===== config.mk =====
export PLATFORM = ihp-sg13g2
export DESIGN_NAME = rnd_frame_bank
export DESIGN_NICKNAME = d
export VERILOG_FILES = /design/src/rtl/rnd_frame_bank_pkg.sv /design/src/rtl/rnd_frame_bank_lfsr_core.sv /design/src/rtl/rnd_frame_bank.sv
export SDC_FILE = /design/constraint.sdc
export NUM_CORES = 1
export LEC_CHECK = 0
export ABC_AREA = 1
export BUFFER_PORTS_ARGS = -buffer_cell sg13g2_buf_2
export CAP_MARGIN = 20
export CORE_MARGIN = 30
export CORE_UTILIZATION = 45
export CTS_BUF_LIST = sg13g2_buf_16
export DETAILED_ROUTE_END_ITERATION = 10
export PLACE_DENSITY = 0.77
export SYNTH_ARGS = -nofsm -noshare
export SYNTH_HDL_FRONTEND = slang
export SYNTH_SLANG_ARGS = --single-unit
export TNS_END_PERCENT = 50

===== constraint.sdc =====
create_clock -name clk_in -period 1.5 [get_ports clk_in]
set_clock_uncertainty 0.1 [all_clocks]
set_input_delay 0.3 -clock clk_in [delete_from_list [all_inputs] [get_ports clk_in]]
set_output_delay 0.3 -clock clk_in [all_outputs]
set_load 0.01 [all_outputs]

===== src/rtl/rnd_frame_bank_pkg.sv =====
// rtl/rnd_frame_bank_pkg.sv - shared state encoding and LFSR definition for the random frame bank
package rnd_frame_bank_pkg;

  typedef enum logic [1:0] {
    IDLE    = 2'd0,
    GEN     = 2'd1,
    WAIT_VB = 2'd2,
    COMMIT  = 2'd3
  } rfb_state_t;

  localparam int LFSR_LEN = 16;
  // x^16+x^15+x^13+x^4+1 -> taps on bits 15, 14, 12, 3
  localparam logic [LFSR_LEN-1:0] LFSR_TAPS    = 16'hD008;
  localparam logic [LFSR_LEN-1:0] DEFAULT_SEED = 16'hACE1;

  function automatic logic [LFSR_LEN-1:0] lfsr_step(input logic [LFSR_LEN-1:0] s);
    return {s[LFSR_LEN-2:0], ^(s & LFSR_TAPS)};
  endfunction

endpackage


===== src/rtl/rnd_frame_bank_lfsr_core.sv =====
// rtl/rnd_frame_bank_lfsr_core.sv - 16-bit Fibonacci LFSR with step enable and lock-up reload
module rnd_frame_bank_lfsr_core
  import rnd_frame_bank_pkg::*;
#(
  parameter logic [LFSR_LEN-1:0] SEED = DEFAULT_SEED
) (
  input  logic                clk_in,
  input  logic                reset,
  input  logic                step_en,
  output logic [LFSR_LEN-1:0] lfsr_q,
  output logic [LFSR_LEN-1:0] lfsr_next
);

  assign lfsr_next = lfsr_step(lfsr_q);

  // An all-zero register would never leave zero, so it is reseeded regardless of step_en.
  always_ff @(posedge clk_in) begin
    if (reset) begin
      lfsr_q <= SEED;
    end else if (lfsr_q == '0) begin
      lfsr_q <= SEED;
    end else if (step_en) begin
      lfsr_q <= lfsr_next;
    end
  end

endmodule


===== src/rtl/rnd_frame_bank.sv =====
// rtl/rnd_frame_bank.sv - generates a bank of random words on tempo and commits them at vblank
module rnd_frame_bank
  import rnd_frame_bank_pkg::*;
#(
  parameter int                  N_WORDS = 10,
  parameter int                  WIDTH   = 13,
  parameter logic [LFSR_LEN-1:0] SEED    = DEFAULT_SEED
) (
  input  logic                       clk_in,
  input  logic                       reset,
  input  logic                       update_pulse,
  input  logic                       vblank_pulse,
  output logic [N_WORDS*WIDTH-1:0]   rnd_bus,
  output logic                       busy,
  output logic                       committed
);

  localparam int WI_W = (N_WORDS > 1) ? $clog2(N_WORDS) : 1;
  localparam int SC_W = (WIDTH > 1) ? $clog2(WIDTH) : 1;
  localparam logic [WI_W-1:0] WORD_LAST = WI_W'(N_WORDS - 1);
  localparam logic [SC_W-1:0] STEP_LAST = SC_W'(WIDTH - 1);

  rfb_state_t                 state;
  rfb_state_t                 state_nxt;
  logic [WI_W-1:0]            word_idx;
  logic [SC_W-1:0]            step_cnt;
  logic                       pending;
  logic [N_WORDS*WIDTH-1:0]   shadow;
  logic [LFSR_LEN-1:0]        lfsr_q;
  logic [LFSR_LEN-1:0]        lfsr_next;
  logic                       unused_lfsr;

  rnd_frame_bank_lfsr_core #(
    .SEED(SEED)
  ) u_lfsr_core (
    .clk_in   (clk_in),
    .reset    (reset),
    .step_en  (state == GEN),
    .lfsr_q   (lfsr_q),
    .lfsr_next(lfsr_next)
  );

  assign unused_lfsr = ^{lfsr_q, lfsr_next};
  assign busy        = (state != IDLE);

  always_ff @(posedge clk_in) begin
    if (reset) state <= IDLE;
    else       state <= state_nxt;
  end

  always_comb begin
    state_nxt = state;
    case (state)
      IDLE:    if (update_pulse || pending) state_nxt = GEN;
      GEN:     if (step_cnt == STEP_LAST && word_idx == WORD_LAST) state_nxt = WAIT_VB;
      WAIT_VB: if (vblank_pulse) state_nxt = COMMIT;
      COMMIT:  state_nxt = IDLE;
      default: state_nxt = IDLE;
    endcase
  end

  always_ff @(posedge clk_in) begin
    if (reset) begin
      word_idx  <= '0;
      step_cnt  <= '0;
      pending   <= 1'b0;
      shadow    <= '0;
      rnd_bus   <= '0;
      committed <= 1'b0;
    end else begin
      committed <= 1'b0;
      case (state)
        IDLE: begin
          if (update_pulse || pending) begin
            pending  <= 1'b0;
            word_idx <= '0;
            step_cnt <= '0;
          end
        end
        GEN: begin
          if (update_pulse) pending <= 1'b1;
          // Each word takes the post-step value after WIDTH fresh shifts.
          if (step_cnt == STEP_LAST) begin
            for (int k = 0; k < N_WORDS; k++) begin
              if (word_idx == WI_W'(k)) shadow[k*WIDTH +: WIDTH] <= lfsr_next[WIDTH-1:0];
            end
            step_cnt <= '0;
            word_idx <= word_idx + WI_W'(1);
          end else begin
            step_cnt <= step_cnt + SC_W'(1);
          end
        end
        WAIT_VB: begin
          if (update_pulse) pending <= 1'b1;
        end
        COMMIT: begin
          if (update_pulse) pending <= 1'b1;
          rnd_bus   <= shadow;
          committed <= 1'b1;
        end
        default: ;
      endcase
    end
  end

endmodule


==> impl_metrics.json, run 1 <==
{
  "synthFlopType": "dfrbpq_1",
  "clkPwrFrac": 0.390,
  "yosysTopAreaCell": "dfrbpq_1",
  "ioPinCount": 136,
  "vdd_ir_drop_max_mv": 9.97,
  "p_int_uw": 15300,
  "hp-class": "in -> reg",
  "clock_latency_ns": 0.26,
  "crit_arrival_ns": 1.46,
  "ys_ff_latch": 288,
  "leakage_uw": 1.48,
  "p_per_area_mw_per_mm2": 615,
  "synth_top_area_share": 0.609,
  "synthCells": 1424,
  "tritoncts": "built",
  "area_growth_pct": 26.5,
  "startpoint_type": "flop",
  "cts.clk_slew.worst_paths_ns": 0.02,
  "grt_usage": 0.0740,
  "grt.overflow.total": 0,
  "port_buffers": 135,
  "vias": 10400,
  "routedWlPerCell_microns": 23.3,
  "r2r-start": "step_cnt[0]",
  "p_sw_uw": 2710,
  "fin_crit_sh": 0.946,
  "comb_power_share": 0.029,
  "fillCellCount": 2737,
  "avgSynthCellArea_sq_um": 16.3,
  "layout.nets": 1990,
  "die_h_microns": 287,
  "root_buffer": "buf_16",
  "crit_start": "step_cnt[0]",
  "drv_cap": 0,
  "power_frac_seq": 0.581,
  "end_kind": "flop",
  "critPathKind": "reg -> reg",
  "swShare": 0.150,
  "synth_warnings": 1,
  "drt-total-wl_mm": 46.4,
  "clock-sinks": 288,
  "die_width_microns": 287,
  "ctsLongestPathBuffers": 3,
  "min-delay-start": "reset",
  "grt_max_degree": 9,
  "min_period_ns": 1.42,
  "status": "completed",
  "grt_pass1_vias": 10600,
  "ys_seq_area_frac": 0.609,
  "metal3_usage": 0.122,
  "metal4_usage": 0.000471,
  "cp_max_fo": 8,
  "dieArea_sq_mm": 0.0823,
  "grt_pass1_wl_mm": 71.8,
  "drt_iter0_drc": 512,
  "htreeDepth": 3,
  "required_ns": 1.54,
  "hold_viol": 0,
  "synth.area.top_cells": "dfrbpq_1 (61%), nand2_1 (7.8%), nor2_1 (7.8%), a21oi_1 (7.1%), o21ai_1 (5.7%)",
  "drt-pass1-iter-count": 4,
  "routabilityCongestion": 0.515,
  "start_util": 0.458,
  "holdBufCountCts": 0,
  "rsz0062_at_grt": "yes",
  "dp_hpwl_mm": 35.6,
  "layout-drive-gt1-share": 0.123,
  "core_sq_mm": 0.0505,
  "use_metal2": 0.180,
  "busiest_layer": "Metal2",
  "total_power_uw": 18000,
  "drv_fanout": 0,
  "antenna_found_initial": 0,
  "rows": 59,
  "holdWs_ns": 0.131,
  "setup_viol": 0,
  "worstMarginPinSlew_ns": 0.334,
  "slew_violations": 0,
  "nWellTaps": 0,
  "ys_types": 25,
  "synth_area_sq_mm": 0.0232,
  "diodes": 0,
  "cts_made_buffers": 45,
  "slew-limit-headroom": 0.867,
  "via_per_inst": 5.22,
  "fmax_ghz": 0.705,
  "ant_nets": 0,
  "drc": 0
}
metal layers:
| layer | wire (microns) | share of wire |
|---|---|---|
| Metal5 | 0 | 0 |
| Metal4 | 1220 | 0.026 |
| Metal3 | 20800 | 0.45 |
| Metal2 | 24400 | 0.52 |
worst max-delay path, stage by stage, from the launching register on:
cell	delay, ns
dfrbpq_1	0.20
nor2_2	0.14
nand4_1	0.27
nor2_2	0.27
buf_4	0.19
nand2_1	0.05
nand2_1	0.04
nor2_1	0.04
per-stage QoR:
step	instance area [sq um]	cells	TNS, ns	util	worst slack [ns]
global route	29300	1988	-0.299	0.580	-0.0590
finish	29300	1988	0	0.580	0.0808
floorplan	25200	1711	0	-	0.346
global placement	27000	1931	0	0.534	0.0689
CTS	29200	1981	0	0.578	0.0337
detailed placement	27000	1932	-0.103	0.534	-0.0268
power by group through the flow:
stage                     clock network [uW]  logic (uW)  registers, uW
final                                   7040         525          10500
after detailed placement                   0         499          10600
after CTS                               7090         504          10500
after floorplan                            0         328          10500
after global placement                     0         492          10600
after global routing                    7360         598          10500
cell type report:
cell class / instances / area, sq um / area share
Multi-Input combinational cell: 882 / 7200 / 0.246
Timing Repair Buffer: 319 / 2780 / 0.0949
Clock buffer: 49 / 2220 / 0.0759
Sequential cell: 288 / 14100 / 0.481
Tie cell: 288 / 2090 / 0.0713
Inverter: 162 / 898 / 0.0307
Yosys cell counts, types with 7 or more instances:
cell and n:
nand2_1 250, buf_4 8, nor2_1 249, inv_1 155
buf_8 16, buf_1 62, nand3_1 16, o21ai_1 146
nor3_1 10, dfrbpq_1 288, nor2b_1 7, a21oi_1 181
logic make-up (layout without fill, tap and decap cells):
family,after synthesis,after routing,share of synthesized area
and+or+nand+nor,551,551,0.179
DFF,288,288,0.609
xor gates and xnor gates,3,3,0.00188
AOI/OAI and AO/OA,328,328,0.129
other,1,288,0.000313
buffers and inverters,253,530,0.0815
final timing paths:
kind | end | slack, ns | cells past startpoint
setup / recovery | shadow[70] | 0.08 | 7
hold / removal | committed | 0.13 | 2
setup reg to reg | shadow[70] | 0.08 | 7
hold reg to reg | rnd_bus[107] | 0.18 | 2
state kept, by name, indices dropped and copies added, names as in the netlist:
register            cells
u_lfsr_core.lfsr_q     16
committed               1
step_cnt                4
state                   2
shadow                130
rnd_bus               130
word_idx                4
pending                 1
cells in the final DEF, fill, tap and decap left out:
master	n
nand3_1	16
nand2_1	249
nor3_1	8
nor2b_2	4
o21ai_1	146
buf_16	49
dfrbpq_1	288
nor2_1	249
nand2_2	5
a21oi_1	181
a21oi_2	1
nand2b_2	1
buf_2	153
nor2_2	5
nor3_2	4
tiehi	288
xor2_1	1
nand3b_1	1
inv_1	155
nor2b_1	3
nand4_1	6
buf_4	8
buf_8	8
buf_1	150
inv_2	6
xnor2_1	2
inv_4	1
repair_timing:
| action | 4_1_cts | 5_1_grt |
|---|---|---|
| setup buffers | 0 | 7 |
| setup endpoints to repair | 7 | 57 |
| gates resized for setup | 1 | 9 |
| endpoints found under the hold margin | 0 | 0 |
| pin swaps | 0 | 4 |
(Power assumes the default switching activity.)
==> run 2: changes to the inputs <==
- ABC_AREA: 1 -> default
==> run 2 against run 1 <==
Against the previous run: wire length down 2.4%; highest routed layer is now Metal5; critical path depth shrank 2; synthesized area hardly changed.
==> impl_metrics.json, run 2 <==
{
  "cp_slowest_stage_delay_ns": 0.27,
  "tns_ns": 0,
  "routabilityCongestion": 0.512,
  "cts.clk_slew.worst_paths_ns": 0.02,
  "layout.nets": 1753,
  "grt_max_degree": 9,
  "vias": 9224,
  "diodes": 0,
  "synth_common_cells": "nand2_1 (298), dfrbpq_1 (288), a21oi_1 (153)",
  "layout-drive-gt1-share": 0.139,
  "synth_warnings": 1,
  "ant_nets": 0,
  "drt-total-wl_mm": 45.3,
  "rsz0062_at_grt": "no",
  "routedWlPerCell_microns": 25.9,
  "core_sq_mm": 0.0505,
  "critPathKind": "reg -> reg",
  "leakage_uw": 1.51,
  "clock_latency_ns": 0.26,
  "drv_cap": 0,
  "dieArea_sq_mm": 0.0824,
  "path_cells": "nand2b_1 -> nor2_1 -> nand2_2 -> buf_4 -> mux2_1",
  "dp_hpwl_mm": 35.1,
  "drc": 0,
  "crit_buf_inv": 1,
  "start_util": 0.459,
  "hp-class": "in -> reg",
  "cp_slowest_cell": "nor2_1",
  "synth_area_sq_mm": 0.0232,
  "cp_top_family": "simple AND/OR/NAND/NOR gates",
  "synth.most_common_cell": "nand2_1",
  "vdd_ir_drop_max_mv": 18.7,
  "grt_pass1_wl_mm": 69.0,
  "post-route-util": 0.579,
  "synthCells": 1212,
  "min_period_ns": 1.41,
  "cp_max_fo": 8,
  "clock-sinks": 288,
  "avgSynthCellArea_sq_um": 19.1,
  "largestRegisters": "rnd_bus x130, shadow x130, u_lfsr_core.lfsr_q x16",
  "required_ns": 1.54,
  "layout_common_cells": "nand2_1 (297), dfrbpq_1 (288), tiehi (288)",
  "synth.area.top_cells": "dfrbpq_1 (61%), nand2_1 (9.3%), mux2_1 (9.3%), a21oi_1 (6.0%), nor2b_1 (5.3%)",
  "fmax_ghz": 0.710,
  "yosysTopAreaCell": "dfrbpq_1",
  "mostFrequentLayoutCell": "nand2_1",
  "synthFlopType": "dfrbpq_1",
  "antenna_found_initial": 0,
  "drt-pass1-iter-count": 5,
  "ioPinCount": 136,
  "ys_ff_latch": 288,
  "ys_seq_area_frac": 0.609,
  "synth_top_area_share": 0.609,
  "worstMarginPinSlew_ns": 0.285,
  "crit_arrival_ns": 1.45,
  "slew_violations": 0,
  "finalInstanceArea_sq_mm": 0.0293,
  "end_kind": "flop",
  "dpl_cell_area_sq_mm": 0.0270,
  "cts_made_buffers": 45,
  "p_per_area_mw_per_mm2": 611,
  "holdBufCountCts": 0,
  "total_power_uw": 17900,
  "htreeDepth": 3,
  "holdWs_ns": 0.142,
  "drt_iter0_drc": 468,
  "via_per_inst": 5.27,
  "area_growth_pct": 26.2,
  "nWellTaps": 0,
  "ctsLongestPathBuffers": 3,
  "root_buffer": "buf_16",
  "ys_types": 32,
  "hold_viol": 0,
  "fin_crit_sh": 0.939,
  "slew-limit-headroom": 0.886,
  "startpoint_type": "flop",
  "tritoncts": "built",
  "status": "completed",
  "drv_fanout": 0,
  "grt_pass1_vias": 9727,
  "port_buffers": 135,
  "die_width_microns": 287,
  "grt.overflow.total": 0,
  "grt_usage": 0.0720,
  "rows": 59,
  "setup_viol": 0,
  "die_h_microns": 287
}
run 2: changes by cell type after synthesis, moves of 15 or more:
cell	previous run	this run
a21oi_1	181	153
buf_1	62	78
buf_8	16	1
inv_1	155	5
mux2_1	0	119
nand2_1	250	298
nor2_1	249	13
nor2b_1	7	136
o21ai_1	146	8
run 2: routing by layer:
layer | vias up | routed length (microns) | global-route usage
Metal1 | 5020 | - | -
Metal2 | 4058 | 25300 | 0.186
Metal3 | 144 | 18900 | 0.110
Metal4 | 2 | 1050 | 0
Metal5 | - | 11 | 0
run 2: path summary, 6_finish.rpt:
path / from / slack (ns) / to / cells after the start
setup reg to reg: state[0] / 0.09 / shadow[50] / 5
setup / recovery: state[0] / 0.09 / shadow[50] / 5
hold / removal: vblank_pulse / 0.14 / state[0] / 3
hold reg to reg: shadow[38] / 0.19 / rnd_bus[38] / 2
run 2: kinds of logic (layout without fill, tap and decap cells):
| logic type | after synthesis | count (layout) | share of synthesized area |
|---|---|---|---|
| AND/OR/NAND/NOR | 523 | 523 | 0.185 |
| multiplexers | 122 | 122 | 0.0957 |
| other | 1 | 288 | 0.000313 |
| flip-flops | 288 | 288 | 0.609 |
| XOR/XNOR | 4 | 4 | 0.00250 |
| AO/OA/AOI/OAI | 164 | 164 | 0.0644 |
| buffers and inverters | 110 | 362 | 0.0434 |
run 2: timing repair:
item / 4_1_cts / 5_1_grt
setup endpoints to repair: 0 / 41
resized for setup: 0 / 2
setup buffers: 0 / 2
run 2: worst register-to-register path: cells and delay by family, from the launching register on:
family,cells,stage delay (ns)
AND/OR/NAND/NOR,3,0.64
flip-flops,1,0.26
buffers and inverters,1,0.16
multiplexers,1,0.14
run 2: cell type report:
cell class / count / area [sq um]
sequential: 288 / 14100
timing repair buffer: 308 / 2750
fill: 2597 / 21300
multi-input combinational: 813 / 8060
inverter: 5 / 27.2
tie: 288 / 2090
clock buffer: 49 / 2220
run 2: power breakdown:
group,switching (uW),internal [uW],total [uW]
registers,25.5,10400,10500
clock network,2280,4750,7020
logic,309,102,411
total,2610,15300,17900
run 2: per-stage QoR:
| step | setup WS [ns] | instances |
|---|---|---|
| after floorplan | 0.209 | 1499 |
| after global placement | 0.0762 | 1699 |
| after detailed placement | 0.0527 | 1700 |
| after CTS | 0.0455 | 1749 |
| after global routing | 0.0259 | 1751 |
| final | 0.0908 | 1751 |
==> run 3: changes to the inputs <==
- SYNTH_HIERARCHICAL: default -> 1
==> run 3 against run 2 <==
Against the previous run: clock power barely moved; global-route usage fell by 0.051 points; wire length fell by 0.39%; highest routed layer is now Metal4; utilization decreased by 0.15 points; flip-flop and latch count stayed put; via count fell by 1.7%; hold slack better by 0.0079 ns; register-to-register slack improved by 0.02 ns; setup slack improved by 0.022 ns; non-clock buffer count fell by 2; first-iteration DRC count is 12% lower.
==> impl_metrics.json, run 3 <==
{
  "end_kind": "flop",
  "leakage_uw": 1.51,
  "grt_max_degree": 9,
  "routedWlPerCell_microns": 26.0,
  "drv_cap": 0,
  "r2r-start": "state[1]",
  "cp_max_fo": 7,
  "via_per_inst": 5.23,
  "worstMarginPinSlew_ns": 0.260,
  "fmax_ghz": 0.721,
  "cts.clk_slew.worst_paths_ns": 0.02,
  "rsz0062_at_grt": "no",
  "startpoint_type": "flop",
  "clkPwrFrac": 0.392,
  "status": "completed",
  "core_sq_mm": 0.0505,
  "grt.overflow.total": 0,
  "htreeDepth": 3,
  "die_width_microns": 287,
  "largestRegisters": "rnd_bus x130, shadow x130, u_lfsr_core/lfsr_q x16",
  "ctsResizeCount": 0,
  "setup_viol": 0,
  "ff2ff_path_depth": 5,
  "min_delay_path_depth": 2,
  "p_per_area_mw_per_mm2": 612,
  "layout_common_cells": "dfrbpq_1 (288), tiehi (288), nand2_1 (269)",
  "ant_nets": 0,
  "critPathKind": "reg -> reg",
  "min-delay-start": "reset",
  "vdd_ir_drop_max_mv": 17.9,
  "die_h_microns": 287,
  "clock-sinks": 288,
  "holdBufCountCts": 0,
  "cts_made_buffers": 45,
  "ctsLongestPathBuffers": 3,
  "antenna_found_initial": 0,
  "slew-limit-headroom": 0.896,
  "p_sw_uw": 2580,
  "synth_warnings": 4,
  "p_int_uw": 15300,
  "cts_setup_buffers": 0,
  "clock_latency_ns": 0.26,
  "synthCells": 1193,
  "fin_crit_sh": 0.925,
  "root_buffer": "buf_16",
  "nWellTaps": 0,
  "dp_slack_ns": 0.112,
  "hold_viol": 0,
  "area_growth_pct": 25.9,
  "drv_fanout": 0,
  "min_period_ns": 1.39,
  "power_frac_seq": 0.585,
  "hp-class": "in -> reg",
  "tritoncts": "built",
  "comb_power_share": 0.022,
  "port_buffers": 135,
  "start_util": 0.459,
  "vias": 9066,
  "grt_pass1_wl_mm": 68.5,
  "crit_arrival_ns": 1.43,
  "layout.nets": 1736,
  "avgSynthCellArea_sq_um": 19.4,
  "regToRegSetupSlack_ns": 0.11,
  "layout-drive-gt1-share": 0.141,
  "dieArea_sq_mm": 0.0824,
  "drt_iter0_drc": 413,
  "rows": 59,
  "post-route-util": 0.578,
  "grt_usage": 0.0714,
  "swShare": 0.145,
  "ioPinCount": 136,
  "grt_pass1_vias": 9677,
  "drt-pass1-iter-count": 4,
  "total_power_uw": 17900,
  "drc": 0,
  "tns_ns": 0,
  "finalInstanceArea_sq_mm": 0.0292,
  "setup_ws_ns": 0.113,
  "dp_hpwl_mm": 35.0,
  "required_ns": 1.54,
  "slew_violations": 0,
  "rr_endpoint": "shadow[122]",
  "synth_area_sq_mm": 0.0232,
  "min_to": "word_idx[1]",
  "drt-total-wl_mm": 45.1,
  "diodes": 0,
  "routabilityCongestion": 0.503,
  "dpl_cell_area_sq_mm": 0.0270
}
-- run 3: cell count changes in the layout (fill, tap and decap cells not counted), sizes merged, moves of 11 or more --
| cell | before | now |
|---|---|---|
| a21oi | 153 | 142 |
| nor2b | 136 | 147 |
| nor3 | 26 | 5 |
| and2 | 3 | 14 |
| nand3 | 12 | 1 |
| nand2 | 307 | 278 |
-- run 3: worst max-delay path, cell delays in order, from the launching register on --
cell      delay (ns)
dfrbpq_1        0.22
nand2b_2        0.20
nor3_2          0.14
and3_1          0.23
buf_1           0.18
mux2_1          0.19
-- run 3: power groups by stage --
stage	clock [uW]	sequential, uW	combinational (uW)
5_1_grt	7340	10400	451
2_1_floorplan	0	10500	258
6_report	7010	10400	400
3_3_place_gp	0	10500	380
4_1_cts	7080	10400	388
3_5_place_dp	0	10500	385
-- run 3: area by class of cell --
type	count	area (sq um)
timing repair buffer	306	2650
multi-input combinational	797	8080
sequential	288	14100
fill	2615	21300
inverter	6	32.7
tie	288	2090
clock buffer	49	2220
-- run 3: per-stage QoR --
step / hold WS [ns] / instances
floorplan: 0.171 / 1479
global placement: 0.179 / 1685
detailed placement: 0.182 / 1685
CTS: 0.144 / 1734
global route: 0.143 / 1734
finish: 0.150 / 1734
-- run 3: per-layer routing --
| metal | share of wire | vias up | routed length (microns) | track usage |
|---|---|---|---|---|
| Metal3 | 0.44 | 103 | 19700 | 0.113 |
| Metal1 | - | 4935 | - | - |
| Metal4 | 0.018 | 0 | 802 | 0.00131 |
| Metal2 | 0.55 | 4028 | 24600 | 0.178 |
| Metal5 | 0 | - | 0 | 0 |
-- run 3: worst max-delay path by stage --
stage | from | endpoint | depth (start not counted)
global route | state[1] | shadow[122] | 5
floorplan | state[1] | shadow[100] | 7
CTS | state[1] | shadow[62] | 6
global placement | state[1] | shadow[58] | 6
finish | state[1] | shadow[122] | 5
detailed placement | state[1] | shadow[61] | 6
